This design was run with modified .lib files in place of the original ASAP7 PDK's. Gate delays, capacitances and power were changed (see the excerpt below), so these are not the results of the original ASAP7. The PDK's .lef, .gds and wire RC files are unchanged.

--- config.mk ---
export PLATFORM = asap7
export DESIGN_NAME = esm_issue_buffer_flat
export DESIGN_NICKNAME = d
export VERILOG_FILES = /design/src/rtl/esm_pkg.sv /design/src/rtl/esm_issue_buffer_if.sv /design/src/rtl/esm_rr_picker.sv /design/src/rtl/esm_issue_buffer.sv /design/src/flat_wrapper.sv
export SDC_FILE = /design/constraint.sdc
export NUM_CORES = 1
export LEC_CHECK = 0
export ABC_AREA = 1
export BUFFER_PORTS_ARGS = -buffer_cell BUFx2_ASAP7_75t_R
export CAP_MARGIN = 0
export CORE_MARGIN = 1.2
export CORE_UTILIZATION = 45
export CORNER = TC
export CTS_CLUSTER_DIAMETER = 10
export DETAILED_ROUTE_END_ITERATION = 6
export GPL_TIMING_DRIVEN = 0
export PLACE_DENSITY = 0.61
export SLEW_MARGIN = 15
export SYNTH_ARGS = -nofsm -noshare
export SYNTH_HDL_FRONTEND = slang
export SYNTH_SLANG_ARGS = --single-unit
export TC_NLDM_LIB_FILES = /design/modified/asap7sc7p5t_AO_RVT_TT_nldm_211120.lib /design/modified/asap7sc7p5t_INVBUF_RVT_TT_nldm_220122.lib /design/modified/asap7sc7p5t_OA_RVT_TT_nldm_211120.lib /design/modified/asap7sc7p5t_SIMPLE_RVT_TT_nldm_211120.lib /design/modified/asap7sc7p5t_SEQ_RVT_TT_nldm_220123.lib
export TNS_END_PERCENT = 100
--- constraint.sdc ---
# times in ps, capacitances in fF
create_clock -name clk -period 1190 [get_ports clk]
set_input_delay 238 -clock clk [delete_from_list [all_inputs] [get_ports clk]]
set_output_delay 238 -clock clk [all_outputs]
set_load 2 [all_outputs]
--- src/rtl/esm_pkg.sv ---
// Shared types, widths and reset constants for the ESM issue buffer.
// Optional build macro used by the consumers of this package: ESM_AGE_PRIORITY_EN.
package esm_pkg;

  localparam int unsigned INSTR_W = 32;

  // Index width for a buffer of n entries, never narrower than one bit.
  function automatic int unsigned idx_w(input int unsigned n);
    return (n > 1) ? $clog2(n) : 1;
  endfunction

  typedef struct packed {
    logic               valid;
    logic               inflight;
    logic               fresh;
    logic [INSTR_W-1:0] instr;
  } entry_t;

  localparam logic               ISSUE_VALID_RST = 1'b0;
  localparam logic [INSTR_W-1:0] ISSUE_INSTR_RST = '0;

endpackage

--- src/rtl/esm_issue_buffer_if.sv ---
// Allocation, analyser and issue signals of the ESM issue buffer.
// master = the buffer, slave = upstream/analyser/downstream environment.
interface esm_issue_buffer_if #(
  parameter int unsigned Instruction_word_size = esm_pkg::INSTR_W,
  parameter int unsigned bs                    = 16
);
  localparam int unsigned IW = esm_pkg::idx_w(bs);

  logic                             in_valid;
  logic                             in_ready;
  logic [Instruction_word_size-1:0] in_instr;
  logic                             alloc_fire;
  logic [IW-1:0]                    buffer_index;
  logic [Instruction_word_size-1:0] Instr_out;
  logic [0:bs-1]                    valid_entries;
  logic [0:bs-1]                    independent_instr;
  logic                             issue_valid;
  logic                             issue_ready;
  logic [Instruction_word_size-1:0] issue_instr;
  logic [IW-1:0]                    issue_index;

  modport master (
    input  in_valid, in_instr, independent_instr, issue_ready,
    output in_ready, alloc_fire, buffer_index, Instr_out, valid_entries,
           issue_valid, issue_instr, issue_index
  );

  modport slave (
    output in_valid, in_instr, independent_instr, issue_ready,
    input  in_ready, alloc_fire, buffer_index, Instr_out, valid_entries,
           issue_valid, issue_instr, issue_index
  );

endinterface

--- src/rtl/esm_rr_picker.sv ---
// Combinational round-robin picker: first set bit of eligible at or above
// start, wrapping modulo bs (bs is a power of two, so wrap is truncation).
module esm_rr_picker #(
  parameter  int unsigned bs = 16,
  localparam int unsigned IW = esm_pkg::idx_w(bs)
) (
  input  logic [0:bs-1] eligible,
  input  logic [IW-1:0] start,
  output logic          found,
  output logic [IW-1:0] index
);

  logic [IW-1:0] cand;

  // NOTE: every variable written here gets a default before the loop;
  // a path that leaves one unassigned would infer a latch.
  always_comb begin
    found = 1'b0;
    index = '0;
    cand  = '0;
    for (int k = 0; k < bs; k++) begin
      cand = start + IW'(k);
      if (!found && eligible[cand]) begin
        found = 1'b1;
        index = cand;
      end
    end
  end

endmodule

--- src/rtl/esm_issue_buffer.sv ---
// Instruction window around the ESM dependency analyser: allocates slots,
// tracks occupancy and issues one ready entry per cycle through valid/ready.
// ESM_AGE_PRIORITY_EN selects oldest-first picking; round-robin otherwise.
module esm_issue_buffer #(
  parameter int unsigned Instruction_word_size = esm_pkg::INSTR_W,  // must equal INSTR_W
  parameter int unsigned bs                    = 16
) (
  input logic                clk,
  input logic                rst,
  esm_issue_buffer_if.master bus
);
  import esm_pkg::*;

  localparam int unsigned IW = idx_w(bs);

  entry_t                           ent [bs];
  logic [0:bs-1]                    eligible;
  logic [0:bs-1]                    valid_mask;
  logic                             full;
  logic                             in_ready;
  logic                             alloc_fire;
  logic                             issue_fire;
  logic                             load;
  logic                             pick_found;
  logic [IW-1:0]                    buffer_index;
  logic [IW-1:0]                    pick_idx;
  logic                             issue_valid;
  logic [Instruction_word_size-1:0] issue_instr;
  logic [IW-1:0]                    issue_index;

  // Lowest free slot, derived from registered valid bits only, so a slot
  // freed this cycle becomes allocatable on the next one.
  always_comb begin
    full         = 1'b1;
    buffer_index = '0;
    for (int i = bs - 1; i >= 0; i--) begin
      if (!ent[i].valid) begin
        full         = 1'b0;
        buffer_index = IW'(i);
      end
    end
  end

  always_comb begin
    eligible   = '0;
    valid_mask = '0;
    for (int i = 0; i < bs; i++) begin
      valid_mask[i] = ent[i].valid;
      eligible[i]   = ent[i].valid & ~ent[i].inflight & ~ent[i].fresh &
                      bus.independent_instr[i];
    end
  end

  assign in_ready   = !full;
  assign alloc_fire = bus.in_valid && in_ready;
  assign issue_fire = issue_valid && bus.issue_ready;
  assign load       = (!issue_valid || bus.issue_ready) && pick_found;

`ifdef ESM_AGE_PRIORITY_EN
  logic [0:bs-1] age [bs];  // age[i][j]: entry i is older than entry j
  logic          older_elig;

  always_comb begin
    pick_found = 1'b0;
    pick_idx   = '0;
    older_elig = 1'b0;
    for (int i = bs - 1; i >= 0; i--) begin
      older_elig = 1'b0;
      for (int j = 0; j < bs; j++) older_elig = older_elig | (eligible[j] & age[j][i]);
      if (eligible[i] && !older_elig) begin
        pick_found = 1'b1;
        pick_idx   = IW'(i);
      end
    end
  end
`else
  logic [IW-1:0] rr_ptr;

  esm_rr_picker #(.bs(bs)) u_picker (
    .eligible (eligible),
    .start    (rr_ptr),
    .found    (pick_found),
    .index    (pick_idx)
  );
`endif

  // NOTE: the instruction payload shares the async reset with the flags so the
  // whole window is discarded in one step; the storage is only bs words deep.
  // NOTE: state is updated with non-blocking assignments only, so every read
  // below sees the pre-edge value regardless of statement order.
  always_ff @(posedge clk or posedge rst) begin
    if (rst) begin
      for (int i = 0; i < bs; i++) ent[i] <= '0;
      issue_valid <= ISSUE_VALID_RST;
      issue_instr <= ISSUE_INSTR_RST;
      issue_index <= '0;
`ifdef ESM_AGE_PRIORITY_EN
      for (int i = 0; i < bs; i++) age[i] <= '0;
`else
      rr_ptr      <= '0;
`endif
    end else begin
      for (int i = 0; i < bs; i++) ent[i].fresh <= 1'b0;

      if (issue_fire) begin
        ent[issue_index].valid    <= 1'b0;
        ent[issue_index].inflight <= 1'b0;
      end

      if (alloc_fire) begin
        ent[buffer_index].valid <= 1'b1;
        ent[buffer_index].fresh <= 1'b1;
        ent[buffer_index].instr <= bus.in_instr;
`ifdef ESM_AGE_PRIORITY_EN
        age[buffer_index] <= '0;
        for (int i = 0; i < bs; i++) begin
          if (ent[i].valid) age[i][buffer_index] <= 1'b1;
        end
`endif
      end

      // The picked entry is never issue_index: that one is still inflight.
      if (load) begin
        issue_valid             <= 1'b1;
        issue_instr             <= ent[pick_idx].instr;
        issue_index             <= pick_idx;
        ent[pick_idx].inflight  <= 1'b1;
`ifndef ESM_AGE_PRIORITY_EN
        rr_ptr                  <= pick_idx + IW'(1);
`endif
      end else if (issue_fire) begin
        issue_valid <= 1'b0;
      end
    end
  end

  assign bus.in_ready      = in_ready;
  assign bus.alloc_fire    = alloc_fire;
  assign bus.buffer_index  = buffer_index;
  assign bus.Instr_out     = bus.in_instr;
  assign bus.valid_entries = valid_mask;
  assign bus.issue_valid   = issue_valid;
  assign bus.issue_instr   = issue_instr;
  assign bus.issue_index   = issue_index;

endmodule

--- src/flat_wrapper.sv ---
// flat-port wrapper written by rule: the top's interface ports become plain ports
module esm_issue_buffer_flat import esm_pkg::*;
#(
  parameter int unsigned Instruction_word_size = esm_pkg::INSTR_W,                       
  parameter int unsigned bs                    = 16
)
  (clk, rst, bus_in_valid, bus_in_instr, bus_independent_instr, bus_issue_ready, bus_in_ready, bus_alloc_fire, bus_buffer_index, bus_Instr_out, bus_valid_entries, bus_issue_valid, bus_issue_instr, bus_issue_index);
  esm_issue_buffer_if #(.Instruction_word_size(Instruction_word_size), .bs(bs)) bus_i ();
  input logic clk;
  input logic rst;
  input wire logic [$bits(bus_i.in_valid)-1:0] bus_in_valid;
  input wire logic [$bits(bus_i.in_instr)-1:0] bus_in_instr;
  input wire logic [$bits(bus_i.independent_instr)-1:0] bus_independent_instr;
  input wire logic [$bits(bus_i.issue_ready)-1:0] bus_issue_ready;
  output wire logic [$bits(bus_i.in_ready)-1:0] bus_in_ready;
  output wire logic [$bits(bus_i.alloc_fire)-1:0] bus_alloc_fire;
  output wire logic [$bits(bus_i.buffer_index)-1:0] bus_buffer_index;
  output wire logic [$bits(bus_i.Instr_out)-1:0] bus_Instr_out;
  output wire logic [$bits(bus_i.valid_entries)-1:0] bus_valid_entries;
  output wire logic [$bits(bus_i.issue_valid)-1:0] bus_issue_valid;
  output wire logic [$bits(bus_i.issue_instr)-1:0] bus_issue_instr;
  output wire logic [$bits(bus_i.issue_index)-1:0] bus_issue_index;
  assign bus_i.in_valid = bus_in_valid;
  assign bus_i.in_instr = bus_in_instr;
  assign bus_i.independent_instr = bus_independent_instr;
  assign bus_i.issue_ready = bus_issue_ready;
  assign bus_in_ready = bus_i.in_ready;
  assign bus_alloc_fire = bus_i.alloc_fire;
  assign bus_buffer_index = bus_i.buffer_index;
  assign bus_Instr_out = bus_i.Instr_out;
  assign bus_valid_entries = bus_i.valid_entries;
  assign bus_issue_valid = bus_i.issue_valid;
  assign bus_issue_instr = bus_i.issue_instr;
  assign bus_issue_index = bus_i.issue_index;
  esm_issue_buffer #(.Instruction_word_size(Instruction_word_size), .bs(bs)) u_core (.clk(clk), .rst(rst), .bus(bus_i));
endmodule
--- asap7_excerpts/config.mk ---
# Excerpt of asap7/config.mk
# The design's config.mk overrides what is set with ?=.
export DONT_USE_CELLS          = *x1p*_ASAP7* *xp*_ASAP7*
export DONT_USE_CELLS          += SDF* ICG*
export PLACE_DENSITY ?= 0.60
export MIN_ROUTING_LAYER       ?= M2
export MIN_CLK_ROUTING_LAYER   ?= M4
export MAX_ROUTING_LAYER       ?= M7
--- asap7_excerpts/tech.lef ---
# Excerpt of asap7/lef/asap7_tech_1x_201209.lef
LAYER M1
  TYPE ROUTING ;
  DIRECTION VERTICAL ;
  PITCH 0.036 ;
  WIDTH 0.018 ;
END M1
LAYER M2
  TYPE ROUTING ;
  DIRECTION HORIZONTAL ;
  WIDTH 0.018 ;
  PITCH 0.045 0.036 ;
END M2
LAYER M3
  TYPE ROUTING ;
  DIRECTION VERTICAL ;
  PITCH 0.036 ;
  WIDTH 0.018 ;
END M3
LAYER M4
  TYPE ROUTING ;
  DIRECTION HORIZONTAL ;
  PITCH 0.048 ;
  WIDTH 0.024 ;
END M4
LAYER M5
  TYPE ROUTING ;
  DIRECTION VERTICAL ;
  PITCH 0.048 ;
  WIDTH 0.024 ;
END M5
LAYER M6
  TYPE ROUTING ;
  DIRECTION HORIZONTAL ;
  PITCH 0.064 ;
  WIDTH 0.032 ;
END M6
LAYER M7
  TYPE ROUTING ;
  DIRECTION VERTICAL ;
  PITCH 0.064 ;
  WIDTH 0.032 ;
  TYPE ROUTING ;
  DIRECTION VERTICAL ;
END M7
# Excerpt of asap7/lef/asap7sc7p5t_28_R_1x_220121a.lef
SITE asap7sc7p5t
  CLASS CORE ;
  SIZE 0.054 BY 0.270 ;
END asap7sc7p5t
--- asap7_excerpts/setRC.tcl ---
# Excerpt of asap7/setRC.tcl
# Resistance in kohm and capacitance in fF, per um of wire. Final timing uses extracted values instead.
set_layer_rc -layer M2 -resistance 4.62311E-02 -capacitance 1.84542E-01
set_layer_rc -layer M3 -resistance 3.63251E-02 -capacitance 1.53955E-01
set_layer_rc -layer M4 -resistance 2.03083E-02 -capacitance 1.89434E-01
set_layer_rc -layer M5 -resistance 1.93005E-02 -capacitance 1.71593E-01
set_layer_rc -layer M6 -resistance 1.18619E-02 -capacitance 1.76146E-01
set_layer_rc -layer M7 -resistance 1.25311E-02 -capacitance 1.47030E-01
set_wire_rc -signal -resistance 3.23151E-02 -capacitance 1.73323E-01
set_wire_rc -clock -resistance 5.13971E-02 -capacitance 1.44549E-01
--- asap7_excerpts/modified/cells.lib ---
/* Modified .lib (not the original ASAP7 values) */
/* Excerpt of the modified library that the flow read. Cells: for some kinds of gate, the type with
   the most total area after synthesis of run 1. It also covers part of the worst setup path after
   synthesis of run 1. Delay tables are given for some arcs of that path, cut to the rows and
   columns near its slews and loads. Of an arc's conditions, only those that set its delay on the
   path are kept. Further tables are examples, with their first few index points only. Units and
   nominal conditions, the same in each file, are given once. Other cells, attributes and tables are
   omitted. */
/* /design/modified/asap7sc7p5t_AO_RVT_TT_nldm_211120.lib (modified) */
library (asap7sc7p5t_AO_RVT_TT_nldm_211120) {
  delay_model : table_lookup;
  capacitive_load_unit (1,ff);
  leakage_power_unit : "1pW";
  time_unit : "1ps";
  voltage_unit : "1V";
  nom_voltage : 0.7;
  lu_table_template (delay_template_7x7_x1) {
    variable_1 : input_net_transition;
    variable_2 : total_output_net_capacitance;
  }
  power_lut_template (power_template_7x7_x1) {
    variable_1 : input_transition_time;
    variable_2 : total_output_net_capacitance;
  }
  cell (AO21x1_ASAP7_75t_R) {
    area : 0.08748;
    leakage_power () {
      value : 88.5731;
    }
    pin (Y) {
      direction : output;
      function : "(A1 * A2) + (B)";
      internal_power () {
        related_pin : "B";
        when : "(!A1 * !A2)";
        rise_power (power_template_7x7_x1) {
          index_1 ("5, 10, 20");
          index_2 ("0.72, 1.44");
          values ( \
            "0.0899541, 0.0935621", \
            "0.0862517, 0.0896559", \
            "0.082624, 0.0854931" \
          );
        }
      }
    }
    pin (A1) {
      direction : input;
      capacitance : 0.617188;
    }
    pin (A2) {
      direction : input;
      capacitance : 0.632722;
    }
    pin (B) {
      direction : input;
      capacitance : 0.633518;
    }
  }
  cell (AOI211x1_ASAP7_75t_R) {
    area : 0.17496;
    pin (Y) {
      direction : output;
      function : "(!A1 * !B * !C) + (!A2 * !B * !C)";
      timing () {
        related_pin : "B";
        timing_sense : negative_unate;
        timing_type : combinational;
        when : "(!A1 * A2 * !C)";
        cell_rise (delay_template_7x7_x1) {
          index_1 ("5, 10, 20, 40");
          index_2 ("1.44, 2.88, 5.76");
          values ( \
            "8.42692, 12.5351, 20.7053", \
            "9.05231, 13.1792, 21.3648", \
            "10.2946, 14.4214, 22.5977", \
            "12.4301, 16.9007, 25.1232" \
          );
        }
      }
    }
    pin (A1) {
      direction : input;
      capacitance : 0.911701;
    }
    pin (A2) {
      direction : input;
      capacitance : 1.00461;
    }
    pin (B) {
      direction : input;
      capacitance : 0.977546;
    }
    pin (C) {
      direction : input;
      capacitance : 1.07025;
    }
  }
}
/* /design/modified/asap7sc7p5t_INVBUF_RVT_TT_nldm_220122.lib (modified) */
library (asap7sc7p5t_INVBUF_RVT_TT_nldm_211120) {
  lu_table_template (delay_template_7x7_x1) {
    variable_1 : input_net_transition;
    variable_2 : total_output_net_capacitance;
  }
  cell (BUFx2_ASAP7_75t_R) {
    area : 0.0729;
    leakage_power () {
      value : 110.505;
    }
    pin (Y) {
      direction : output;
      function : "A";
    }
    pin (A) {
      direction : input;
      capacitance : 0.448794;
    }
  }
  cell (BUFx3_ASAP7_75t_R) {
    area : 0.08748;
    pin (Y) {
      direction : output;
      function : "A";
      timing () {
        related_pin : "A";
        timing_sense : positive_unate;
        timing_type : combinational;
        cell_fall (delay_template_7x7_x1) {
          index_1 ("5, 10");
          index_2 ("2.88, 5.76");
          values ( \
            "10.5654, 12.6702", \
            "11.5172, 13.6212" \
          );
        }
      }
    }
    pin (A) {
      direction : input;
      capacitance : 0.528856;
    }
  }
  cell (INVx1_ASAP7_75t_R) {
    area : 0.04374;
    leakage_power () {
      value : 42.4618;
    }
    pin (Y) {
      direction : output;
      function : "!A";
      timing () {
        related_pin : "A";
        timing_sense : negative_unate;
        timing_type : combinational;
        cell_rise (delay_template_7x7_x1) {
          index_1 ("5, 10, 20");
          index_2 ("0.72, 1.44, 2.88");
          values ( \
            "3.52265, 5.01904, 7.94351", \
            "4.43667, 5.92411, 8.82958", \
            "5.91253, 7.78699, 10.7939" \
          );
        }
      }
    }
    pin (A) {
      direction : input;
      capacitance : 0.638526;
    }
  }
}
/* /design/modified/asap7sc7p5t_OA_RVT_TT_nldm_211120.lib (modified) */
library (asap7sc7p5t_OA_RVT_TT_nldm_211120) {
  lu_table_template (delay_template_7x7_x1) {
    variable_1 : input_net_transition;
    variable_2 : total_output_net_capacitance;
  }
  cell (OAI21x1_ASAP7_75t_R) {
    area : 0.11664;
    leakage_power () {
      value : 114.87;
    }
    pin (Y) {
      direction : output;
      function : "(!A1 * !A2) + (!B)";
      timing () {
        related_pin : "A1";
        timing_sense : negative_unate;
        timing_type : combinational;
        cell_rise (delay_template_7x7_x1) {
          index_1 ("5, 10");
          index_2 ("0.72, 1.44");
          values ( \
            "7.33544, 9.35879", \
            "8.41251, 10.4562" \
          );
        }
      }
    }
    pin (A1) {
      direction : input;
      capacitance : 1.13465;
    }
    pin (A2) {
      direction : input;
      capacitance : 0.971547;
    }
    pin (B) {
      direction : input;
      capacitance : 1.2757;
    }
  }
}
/* /design/modified/asap7sc7p5t_SIMPLE_RVT_TT_nldm_211120.lib (modified) */
library (asap7sc7p5t_SIMPLE_RVT_TT_nldm_211120) {
  lu_table_template (delay_template_7x7_x1) {
    variable_1 : input_net_transition;
    variable_2 : total_output_net_capacitance;
  }
  power_lut_template (power_template_7x7_x1) {
    variable_1 : input_transition_time;
    variable_2 : total_output_net_capacitance;
  }
  cell (AND2x2_ASAP7_75t_R) {
    area : 0.08748;
    leakage_power () {
      value : 181.241;
    }
    pin (Y) {
      direction : output;
      function : "(A * B)";
      timing () {
        related_pin : "B";
        timing_sense : positive_unate;
        timing_type : combinational;
        cell_rise (delay_template_7x7_x1) {
          index_1 ("10, 20, 40");
          index_2 ("1.44, 2.88");
          values ( \
            "13.046, 15.2814", \
            "14.9359, 17.1547", \
            "18.0951, 20.3682" \
          );
        }
      }
    }
    pin (A) {
      direction : input;
      capacitance : 0.41566;
    }
    pin (B) {
      direction : input;
      capacitance : 0.452637;
    }
  }
  cell (NAND2x1_ASAP7_75t_R) {
    area : 0.08748;
    leakage_power () {
      value : 89.4108;
    }
    pin (Y) {
      direction : output;
      function : "(!A) + (!B)";
      timing () {
        related_pin : "A";
        timing_sense : negative_unate;
        timing_type : combinational;
        cell_rise (delay_template_7x7_x1) {
          index_1 ("10, 20, 40");
          index_2 ("2.88, 5.76, 11.52");
          values ( \
            "10.4581, 16.1931, 27.6076", \
            "12.2941, 18.0288, 29.4419", \
            "16.0726, 21.8608, 33.1483" \
          );
        }
      }
      internal_power () {
        related_pin : "B";
        rise_power (power_template_7x7_x1) {
          index_1 ("5, 10");
          index_2 ("0.72, 1.44");
          values ( \
            "0.288904, 0.300396", \
            "0.277538, 0.286542" \
          );
        }
      }
    }
    pin (A) {
      direction : input;
      capacitance : 0.871361;
    }
    pin (B) {
      direction : input;
      capacitance : 0.871491;
    }
  }
  cell (NAND3x1_ASAP7_75t_R) {
    area : 0.16038;
    pin (Y) {
      direction : output;
      function : "(!A) + (!B) + (!C)";
      timing () {
        related_pin : "B";
        timing_sense : negative_unate;
        timing_type : combinational;
        cell_rise (delay_template_7x7_x1) {
          index_1 ("5, 10");
          index_2 ("2.88, 5.76");
          values ( \
            "10.5851, 16.3451", \
            "11.4423, 17.222" \
          );
        }
      }
    }
    pin (A) {
      direction : input;
      capacitance : 1.13835;
    }
    pin (B) {
      direction : input;
      capacitance : 1.10909;
    }
    pin (C) {
      direction : input;
      capacitance : 1.06304;
    }
  }
  cell (NOR2x1_ASAP7_75t_R) {
    area : 0.08748;
    leakage_power () {
      value : 110.785;
    }
    pin (Y) {
      direction : output;
      function : "(!A * !B)";
      timing () {
        related_pin : "A";
        timing_sense : negative_unate;
        timing_type : combinational;
        cell_rise (delay_template_7x7_x1) {
          index_1 ("5, 10, 20");
          index_2 ("0.72, 1.44");
          values ( \
            "8.07165, 10.5117", \
            "9.37932, 11.8386", \
            "11.4555, 14.1921" \
          );
        }
      }
    }
    pin (A) {
      direction : input;
      capacitance : 0.911238;
    }
    pin (B) {
      direction : input;
      capacitance : 0.925634;
    }
  }
  cell (OR3x1_ASAP7_75t_R) {
    area : 0.08748;
    leakage_power () {
      value : 117.556;
    }
    pin (Y) {
      direction : output;
      function : "(A) + (B) + (C)";
      timing () {
        related_pin : "A";
        timing_sense : positive_unate;
        timing_type : combinational;
        cell_rise (delay_template_7x7_x1) {
          index_1 ("5, 10, 20");
          index_2 ("0.72, 1.44");
          values ( \
            "10.7768, 13.2556", \
            "12.1341, 14.6083", \
            "14.4629, 16.943" \
          );
        }
      }
    }
    pin (A) {
      direction : input;
      capacitance : 0.727556;
    }
    pin (B) {
      direction : input;
      capacitance : 0.680266;
    }
    pin (C) {
      direction : input;
      capacitance : 0.680618;
    }
  }
  cell (TIEHIx1_ASAP7_75t_R) {
    area : 0.04374;
    leakage_power () {
      value : 0.754076;
    }
    pin (H) {
      direction : output;
      function : "1";
    }
  }
  cell (XOR2x2_ASAP7_75t_R) {
    area : 0.16038;
    leakage_power () {
      value : 241.688;
    }
    pin (Y) {
      direction : output;
      function : "(A * !B) + (!A * B)";
      timing () {
        related_pin : "A";
        timing_sense : positive_unate;
        timing_type : combinational;
        when : "!B";
        cell_rise (delay_template_7x7_x1) {
          index_1 ("5, 10, 20");
          index_2 ("1.44, 2.88, 5.76");
          values ( \
            "14.5583, 17.0273, 21.2588", \
            "15.3207, 17.788, 22.0195", \
            "16.7343, 19.1901, 23.4068" \
          );
        }
      }
    }
    pin (A) {
      direction : input;
      capacitance : 0.976087;
    }
    pin (B) {
      direction : input;
      capacitance : 1.03035;
    }
  }
}
/* /design/modified/asap7sc7p5t_SEQ_RVT_TT_nldm_220123.lib (modified) */
library (asap7sc7p5t_SEQ_RVT_TT_nldm_220123) {
  lu_table_template (delay_template_7x7) {
    variable_1 : input_net_transition;
    variable_2 : total_output_net_capacitance;
  }
  power_lut_template (passive_power_template_7x1) {
    variable_1 : input_transition_time;
  }
  cell (DFFASRHQNx1_ASAP7_75t_R) {
    area : 0.37908;
    leakage_power () {
      value : 256.814;
    }
    pin (QN) {
      direction : output;
      function : "IQN";
      timing () {
        related_pin : "CLK";
        timing_sense : non_unate;
        timing_type : rising_edge;
        cell_rise (delay_template_7x7) {
          index_1 ("5, 10");
          index_2 ("0.72, 1.44, 2.88");
          values ( \
            "46.6703, 51.3901, 59.1515", \
            "48.2397, 52.958, 60.7247" \
          );
        }
      }
    }
    pin (CLK) {
      direction : input;
      capacitance : 0.402722;
      internal_power () {
        when : "(!D * !RESETN * !SETN * !QN)";
        rise_power (passive_power_template_7x1) {
          index_1 ("5, 10");
          values ( \
            "0.269684, 0.266749" \
          );
        }
      }
    }
    pin (D) {
      direction : input;
      capacitance : 0.488661;
    }
    pin (RESETN) {
      direction : input;
      capacitance : 0.643617;
    }
    pin (SETN) {
      direction : input;
      capacitance : 0.939122;
    }
    ff (IQN,IQNN) {
      clear : "!SETN";
      clocked_on : "CLK";
      next_state : "!D";
      preset : "!RESETN";
    }
  }
}
(results with the modified .lib)
---- After elaboration in Yosys (flattened, before gate mapping) ----
Cells that the tools add are included.
storage, ports and cells
  register bits after elaboration ......... 601
  word-level logic and storage cells ...... 383
cells by class
  add/subtract/negate cells ............... 16
  reductions and logical operators ........ 40
  bitwise operators ....................... 99
  magnitude comparators ................... 22
  multiplexer cells ....................... 138
operators by type and width
  cell                   count
  $bwmux W560            6
  $mux W560              3
  $demux W35 S4          6
  $bmux W35 S4           1
  $mux W4                32
  $mux W32               3
  $ge A5 B5 Y1 const B   19
  $not A4 Y5             19
  $mux W35               2
  $mux W34               2
  $mux W1                66
  $bmux W1 S4            16
  $and A1 B1 Y1          48
  $mux W33               1
  $add A4 B4 Y4 const B  8
  $not A1 Y1             32
  $logic_and A1 B1 Y1    21
  $logic_not A1 Y1       17
  $add A4 B3 Y4 const B  4
  $lt A5 B1 Y1 const B   3
  $add A4 B1 Y4 const B  2
  $add A4 B2 Y4 const B  2
  $reduce_bool A2 Y1     1
  $logic_or A1 B1 Y1     1

---- Logic depth before layout (Yosys ltp) ----
Gate-level depths: netlist of run 1.
  word-level depth ........................ 60
  depth in mapped cells ................... 32
  gate-level depth less buffers ........... 29

---- By module ----
Synthesis of run 1 repeated with hierarchy kept, for this count alone.
unflattened totals
  cells, all modules ...................... 3959
  area, all modules ....................... 538.716 um^2
modules (own cells, without submodules)
  module            area an instance (um^2)  seq. area each (um^2)  cells each  times used
  esm_issue_buffer  500.954                  227.827                3585        1
  esm_rr_picker     37.762                   0.000                  374         1

---- Worst setup path after synthesis of run 1 ----
OpenSTA, ideal clock, no wires.
  path type ............................... in2reg
  from .................................... input port bus_independent_instr[2]
  to ...................................... register u_core.issue_instr[11], in the netlist u_core.bus.issue_instr[11]
  stages on the path ...................... 25
  setup slack ............................. 696.1 ps
  library setup time ...................... 16.8 ps
  path buffers ............................ 3
  arrival time ............................ 477.1 ps
  cell sequence ........................... NAND2x1 -> INVx1 -> NAND3x1 -> NAND3x1 -> NAND3x1 -> NAND3x1 -> NAND2x1 -> NAND3x2 -> AOI211x1 -> NAND3x2 -> INVx1 -> NAND3x1 -> AOI211x1 -> NAND3x1 -> AOI211x1 -> AND2x2 -> AOI211x1 -> BUFx3 -> INVx2 -> BUFx4f -> BUFx2 -> NAND2x1 -> AOI21x1 -> AOI211x1 -> AOI21x1
on the way
  cells in the longest elaborated chain, start to end .. 54
ends and longest elaborated chain
  element                                       line                     text
  from (decl)                                   flat_wrapper.sv:13       input wire logic [$bits(bus_i.independent_instr)-1:0] bus_independent_instr;
  $and A1 B1 Y1 (*)                             esm_issue_buffer.sv:49   eligible[i] = ent[i].valid & ~ent[i].inflight & ~ent[i].fresh &
  $bmux W1 S4                                   esm_rr_picker.sv:23      if (!found && eligible[cand]) begin
  $mux W1 (implied by the code) (2 in series)   esm_rr_picker.sv:23
  $mux W1                                       esm_rr_picker.sv:23
  $logic_not A1 Y1                              esm_rr_picker.sv:23
  $logic_and A1 B1 Y1                           esm_rr_picker.sv:23
  $mux W1                                       esm_rr_picker.sv:23
  $logic_not A1 Y1                              esm_rr_picker.sv:23
  (+36 left out)                                -
  $logic_and A1 B1 Y1                           esm_rr_picker.sv:23
  $mux W1                                       esm_rr_picker.sv:23
  $logic_not A1 Y1                              esm_rr_picker.sv:23
  $logic_and A1 B1 Y1                           esm_rr_picker.sv:23
  $mux W4                                       esm_rr_picker.sv:23
  $not A4 Y5 (implied by the code)              esm_issue_buffer.sv:125  issue_instr <= ent[pick_idx].instr;
  $bmux W35 S4                                  esm_issue_buffer.sv:125
  $mux W32 (implied by the code) (2 in series)  esm_issue_buffer.sv:125
  to (signal assigned)                          esm_issue_buffer.sv:125
  to (decl)                                     esm_issue_buffer.sv:28   logic [Instruction_word_size-1:0] issue_instr;
Every way passes the cells marked *; elsewhere a longest branch is shown, timed or not. The select of a mux whose other input is x is not followed.
A chain may end at the register's enable or synchronous reset.

---- Worst setup path after layout of run 1 ----
  from .................................... input port bus_independent_instr[4]
  to ...................................... register u_core.issue_instr[27], in the netlist u_core.bus.issue_instr[27]
The elaborated chain is that of the path after synthesis.

---- Cells and area after synthesis of run 1, for the excerpt's cell types ----
instances and area
  cell type                      count  total area (um^2)
  DFFASRHQNx1                    601    227.827
  NAND2x1                        752    65.785
  AO21x1                         575    50.301
  NAND3x1                        310    49.718
  NOR2x1                         366    32.018
  AND2x2                         350    30.618
  INVx1                          603    26.375
  BUFx2                          327    23.838
  AOI211x1                       51     8.923
  OAI21x1                        67     7.815
  OR3x1                          23     2.012
  BUFx3                          19     1.662
  XOR2x2                         6      0.962
  TIEHIx1                        1      0.044
  types not in the excerpt (22)  229    27.163
  all cells                      4280   555.061

---- Worst setup path after synthesis of run 1, arc by arc ----
OpenSTA, ideal clock, no wires.
launch
  path type ............................... in2reg
  arrival at the input port ............... 238.0 ps
arc by arc
  cell type  timing arc  edges         input slew (ps)  fanout  load (fF)  cell delay (ps)
  NAND2x1    B -> Y      fall -> rise  0.0              1       0.64       3.2
  INVx1      A -> Y      rise -> fall  8.3              2       2.02       5.8
  NAND3x1    C -> Y      fall -> rise  8.0              2       2.22       10.8
  NAND3x1    B -> Y      rise -> fall  16.1             2       2.12       7.6
  NAND3x1    B -> Y      fall -> rise  9.9              4       3.48       12.6
  NAND3x1    B -> Y      rise -> fall  21.6             2       2.01       8.0
  NAND2x1    A -> Y      fall -> rise  10.2             5       5.63       16.0
  NAND3x2    A -> Y      rise -> fall  28.0             5       4.48       8.9
  AOI211x1   B -> Y      fall -> rise  11.8             3       3.91       16.3
  NAND3x2    A -> Y      rise -> fall  28.7             4       3.17       7.8
  INVx1      A -> Y      fall -> rise  10.0             1       1.14       5.3
  NAND3x1    A -> Y      rise -> fall  6.7              2       1.96       5.5
  AOI211x1   B -> Y      fall -> rise  9.1              4       3.34       14.4
  NAND3x1    A -> Y      rise -> fall  25.5             3       2.93       9.7
  AOI211x1   B -> Y      fall -> rise  13.1             3       2.46       12.4
  AND2x2     B -> Y      rise -> rise  19.9             2       1.87       15.6
  AOI211x1   A1 -> Y     rise -> fall  8.5              1       0.53       6.9
  BUFx3      A -> Y      fall -> fall  9.8              8       4.45       12.6
  INVx2      A -> Y      fall -> rise  8.2              6       3.51       6.0
  BUFx4f     A -> Y      rise -> rise  8.8              10      5.78       11.8
  BUFx2      A -> Y      rise -> rise  9.4              10      8.71       19.1
  NAND2x1    A -> Y      rise -> fall  23.3             1       1.07       6.2
  AOI21x1    A2 -> Y     fall -> rise  6.0              1       1.07       5.8
  AOI211x1   C -> Y      rise -> fall  9.5              1       1.07       5.1
  AOI21x1    A2 -> Y     fall -> rise  13.8             1       0.49       5.7
end of the path
  arrival time ............................ 477.1 ps
  required time ........................... 1173.2 ps
  setup slack ............................. 696.1 ps

(results with the modified .lib)
==> results.cfg, run 1 <==
[outcome]
status = finished, final reports clean

[floorplanning]
boundaryPins = 143
die_area_um2 = 1410
coreArea_um2 = 1220
die_width_um = 37.5
die_h_um = 37.5
num_rows = 129
initial_utilization_pct = 45.5

[clock_network]
clkSinkCount = 601
cts_tree = built
clk_pin_slew_ps = 9
numCtsBuffers = 42
htreeDepth = 2
cts_setup_buffers = 0
cts_hold_buf = 0
clock_latency_ps = 56
cts_resized = 0
clockBufferDepth = 3
ctsRootBufferMaster = BUFx8

[place]
numPortBuffers = 110
place.gp.congestion = 0.608
post-place-ws_ps = 610
post-dp-hpwl_um = 12000

[finish]
area_delta_synth_final_pct = 11.4
drive_gt1_share_pct = 18.8
finish.utilization_pct = 50.7
final_cell_mix = 752 x NAND2x1, 602 x INVx1, 601 x DFFASRHQNx1, 601 x TIEHIx1, 575 x AO21x1
final_common_cell = NAND2x1
finalNetCount = 5093
fillers = 6734
diodes = 0

[routing]
drtPass1Iterations = 5
wire_per_inst_um = 3.10
wl_um = 16700
routed-via-count = 40700
drtIter0Drc = 870
drc = 0
drtAntennaViolNets = 0
viasPerCell = 7.53

[grt]
grt_pass1_vias = 34000
grt_max_degree = 93
grt.overflow.total = 0
gr-usage-all-layers_pct = 14.0
grt_first_pass_wirelength_um = 23200

[synth]
syn_area_um2 = 555
syn_inst = 4280
synth.distinct_cells = 36
synth_comb_area_leader = simple AND/OR/NAND/NOR gates
synth_area_leaders = DFFASRHQNx1 41%, NAND2x1 12%, AO21x1 9.1%
synth_warnings = 1
synth_seq_cells = 601
synth_seq_area_share_pct = 41.0
synth_top_cell_area_share_pct = 41.0
yosys.area_share.adder_pct = 0
synthXorXnorAreaFrac_pct = 0.234
synthSimpleGateAreaFrac_pct = 33.2
synth-compound-area-share_pct = 15.6
avgSynthCellArea_um2 = 0.130
yosysTopAreaCell = DFFASRHQNx1

[min_path]
hold_path_end = u_core.bus.issue_instr[5]$_DFFE_PP0P_
hold_path_depth = 3
hp-start = u_core.bus.issue_instr[5]$_DFFE_PP0P_
hp-class = reg -> reg

[sta]
tightest_slew_ps = 233
hold_violations = 0
fin_skew_ps = 7.95
fin_crit_sh_pct = 45.1
fmax_ghz = 1.86
drv_slew = 0
rsz0062_at_grt = no
finalCriticalPeriod_ps = 537
timing.final.ws_setup_ps = 653
finalSetupViolations = 0
slew_headroom_pct = 27.3

[worst_setup_path]
r2r-end = u_core.bus.issue_instr[25]$_DFFE_PP0P_
crit_fanout = 10
cp-start-kind = input port
r2r_slack_ps = 771
rr_worst_depth = 26
required_ps = 1224
endpoint_kind = flip-flop
critPathKind = in -> reg
crit_arrival_ps = 571
timing.rr.start = u_core.rr_ptr[0]$_DFFE_PP0P_

[job]
max_cap_violations = 0
## synthesized netlist by cell type
cell,n
BUFx2,327
OR2x2,4
AND2x2,350
AOI21x1,139
AO211x2,1
OA21x2,3
AND3x1,8
AOI22x1,2
BUFx4f,5
NAND2x2,8
AND2x4,1
AOI211x1,51
OR3x1,23
NAND2x1,752
XNOR2x2,1
AO21x1,575
NAND3x2,5
AO221x1,5
INVx2,16
NOR2x1,366
XOR2x2,6
OAI21x1,67
INVx3,2
INVx1,603
BUFx3,19
AO32x1,16
TIEHIx1,1
DFFASRHQNx1,601
BUFx6f,6
XNOR2x1,1
BUFx12f,1
NOR2x2,1
AND4x1,2
NAND3x1,310
AND5x1,1
INVx5,1
## how the worst max path moves through the flow
| stage | slack (ps) | end | cells after the start | startpoint |
|---|---|---|---|---|
| 6_report | 653 | u_core.bus.issue_instr[27]$_DFFE_PP0P_ | 26 | bus_independent_instr[4] |
| 5_1_grt | 642 | u_core.bus.issue_instr[26]$_DFFE_PP0P_ | 26 | bus_independent_instr[3] |
| 4_1_cts | 665 | u_core.bus.issue_instr[27]$_DFFE_PP0P_ | 26 | bus_independent_instr[3] |
| 3_5_place_dp | 610 | u_core.bus.issue_instr[27]$_DFFE_PP0P_ | 26 | bus_independent_instr[3] |
| 3_3_place_gp | -170 | u_core.ent[116]$_DFF_PP0_ | 2 | rst |
| 2_1_floorplan | 213 | u_core.bus.issue_index[0]$_DFFE_PP0P_ | 1 | rst |
## routing by layer
layer	vias up	track usage [%]	share of wire, %	wire length [um]
M1	14100	-	-	-
M2	23300	35.6	38	6410
M3	3046	27.3	47	7800
M4	230	3.42	13	2130
M5	6	2.25	2.3	383
M6	4	0	0.012	2
M7	-	0	0.012	2
## final cells by class
type	instances	area, um^2	area share, %
multi-input combinational	2698	272	44.0
sequential	601	228	36.8
inverter	622	27.6	4.46
buffer	358	27.2	4.40
tie	601	26.3	4.25
clock buffer	51	13.9	2.25
timing repair buffer	117	10.4	1.68
tap	323	9.42	1.52
clock inverter	27	3.37	0.545
## sequential cells by signal, indices dropped and copies added, names as in the netlist
register	count
u_core.ent	544
u_core.bus.issue_instr	32
u_core.bus.valid_entries	16
u_core.bus.issue_index	4
u_core.rr_ptr	4
u_core.bus.issue_valid	1
## kinds of logic (layout without fill, tap and decap cells)
kind of cell           after synthesis  count (layout)
buffers and inverters              980            1175
other                                1             601
XOR/XNOR                             8               8
flip-flops                         601             601
AO/OA/AOI/OAI                      859             859
AND/OR/NAND/NOR                   1831            1831
## through the flow
| stage | hold slack [ps] | cells | setup TNS [ps] | area [um^2] |
|---|---|---|---|---|
| after floorplan | 49.3 | 4880 | 0 | 581 |
| after global placement | 51.9 | 5313 | -63238 | 599 |
| after detailed placement | 52.4 | 5320 | 0 | 601 |
| after CTS | 52.3 | 5398 | 0 | 618 |
| after global routing | 53.4 | 5398 | 0 | 618 |
| final | 52.1 | 5398 | 0 | 618 |
## worst max-delay path, cell delays in order
cell	delay, ps
BUFx2	9
NAND2x1	8
INVx1	8
NAND3x1	12
NAND3x1	9
NAND3x1	13
NAND3x1	8
NAND2x1	17
NAND3x2	10
AOI211x1	17
NAND3x2	9
INVx1	6
NAND3x1	6
AOI211x1	16
NAND3x1	12
AOI211x1	14
NAND3x1	13
NAND3x2	17
BUFx2	28
BUFx2	28
NAND2x1	8
NAND2x1	7
NAND2x1	4
NAND2x1	6
AOI211x1	13
AOI21x1	7
Power of run 1 is not shown: default switching activity piles up to over one toggle a cycle in this logic, so the estimate is an artifact.
==> inputs of run 2 (changes only) <==
==> constraint.sdc (replaced) <==
# times in ps, capacitances in fF
create_clock -name clk -period 560 [get_ports clk]
set_input_delay 112 -clock clk [delete_from_list [all_inputs] [get_ports clk]]
set_output_delay 112 -clock clk [all_outputs]
set_load 2 [all_outputs]
(results with the modified .lib)
==> run 2 against run 1 <==
Net effect: setup slack got worse by 510 ps; non-clock buffer count decreased by 1; hold slack improved by 0.20 ps; routed wire length increased by 0.21%.
==> results.cfg, run 2 (same netlist as run 1, synthesis figures left out) <==
[outcome]
status = finished, final reports clean

[place]
post-dp-hpwl_um = 12000
post-place-ws_ps = 106
numPortBuffers = 110
place.gp.congestion = 0.603

[floorplanning]
initial_utilization_pct = 45.5
boundaryPins = 143
die_width_um = 37.5
die_h_um = 37.5
coreArea_um2 = 1220
die_area_um2 = 1410
num_rows = 129

[grt]
gr-usage-all-layers_pct = 14.0
grt.overflow.total = 0
grt_first_pass_wirelength_um = 23200
grt_pass1_vias = 34100
grt_max_degree = 130

[clock_network]
ctsRootBufferMaster = BUFx8
cts_tree = built
htreeDepth = 2
clock_latency_ps = 56
clkSinkCount = 601
numCtsBuffers = 44
clockBufferDepth = 3
cts_hold_buf = 0
cts_setup_buffers = 0
cts_resized = 0
clk_pin_slew_ps = 9

[sta]
rsz0062_at_grt = no
finalCriticalPeriod_ps = 419
fin_skew_ps = 7.92
hold_violations = 0
drv_slew = 0
tightest_slew_ps = 303
fmax_ghz = 2.39
fin_crit_sh_pct = 74.8
finalSetupViolations = 0
slew_headroom_pct = 5.39
timing.final.ws_setup_ps = 141

[finish]
largest_register_ffs = 544
diodes = 0
final_cell_mix = 752 x NAND2x1, 602 x INVx1, 601 x DFFASRHQNx1, 601 x TIEHIx1, 575 x AO21x1
final_common_cell = NAND2x1
multi_input_area_um2 = 272
register_area_um2 = 228
finalNetCount = 5094
area_delta_synth_final_pct = 11.8
fillers = 6779
drive_gt1_share_pct = 18.8
regMostFlops = u_core.ent

[routing]
viasPerCell = 7.62
drtPass1Iterations = 7
wire_per_inst_um = 3.11
routed-via-count = 41200
wl_um = 16800
drtAntennaViolNets = 0
drtIter0Drc = 973
drc = 0

[worst_setup_path]
required_ps = 597
endpoint_kind = flip-flop
cp-start-kind = flip-flop
critPathKind = reg -> reg
crit_fanout = 10
crit_arrival_ps = 456

[job]
max_cap_violations = 0

[min_path]
hp-class = reg -> reg
run 2: cell count changes in the layout (fill, tap and decap cells not counted), sizes merged:
cell | before | now
BUF | 526 | 531
CKINVDC | 5 | 6
INV | 644 | 639
run 2: path summary, 6_finish.rpt:
check | start | endpoint | slack [ps] | depth (start not counted)
hold reg to reg | u_core.ent[523]$_DFF_PP0_ | u_core.ent[523]$_DFF_PP0_ | 52 | 2
min in group asynchronous | rst | u_core.bus.issue_instr[28]$_DFFE_PP0P_ | 64 | 2
setup reg to reg | u_core.rr_ptr[0]$_DFFE_PP0P_ | u_core.bus.issue_instr[27]$_DFFE_PP0P_ | 141 | 27
max in group asynchronous | rst | u_core.ent[430]$_DFF_PP0_ | 250 | 5
hold / removal | u_core.ent[523]$_DFF_PP0_ | u_core.ent[523]$_DFF_PP0_ | 52 | 2
setup / recovery | u_core.rr_ptr[0]$_DFFE_PP0P_ | u_core.bus.issue_instr[27]$_DFFE_PP0P_ | 141 | 27
run 2: worst max-delay path: stages (launching register included):
cell,delay (ps)
DFFASRHQNx1,58
BUFx12f,15
INVx5,8
NAND2x2,6
NAND2x2,8
BUFx3,19
NAND3x1,9
NAND3x1,11
NAND3x2,7
NAND2x2,9
NAND3x2,8
AOI211x1,18
NAND3x2,9
INVx1,6
NAND3x1,6
AOI211x1,15
NAND3x1,11
AOI211x1,14
NAND3x1,14
NAND3x2,17
BUFx2,26
BUFx2,29
NAND2x1,9
NAND2x1,7
NAND2x1,4
NAND2x1,6
AOI211x1,13
AOI21x1,7
run 2: cell type report:
type	count	area share [%]
multi-input combinational	2698	43.9
sequential	601	36.7
inverter	622	4.46
buffer	358	4.39
tie	601	4.24
clock buffer	57	2.51
timing repair buffer	116	1.72
tap	323	1.52
clock inverter	23	0.550
run 2: routing by layer:
metal	wire (um)	track usage (%)	share of wire (%)	vias to the layer above
M1	-	-	-	14100
M3	7910	27.7	47	3134
M7	0	0	0	-
M2	6440	35.4	38	23700
M5	327	1.79	2.0	2
M6	0	0	0	0
M4	2090	3.82	12	240
run 2: stage by stage:
step	setup TNS, ps	cells	utilization [%]	area, um^2	hold slack (ps)
2_1_floorplan	0	4880	-	581	49.3
3_3_place_gp	-54747	5313	49.1	599	51.9
3_5_place_dp	0	5317	49.2	601	52.2
4_1_cts	0	5397	50.8	620	52.1
5_1_grt	0	5399	50.8	620	53.8
6_report	0	5399	50.8	620	52.3
Power of run 2 is left out for the same reason.
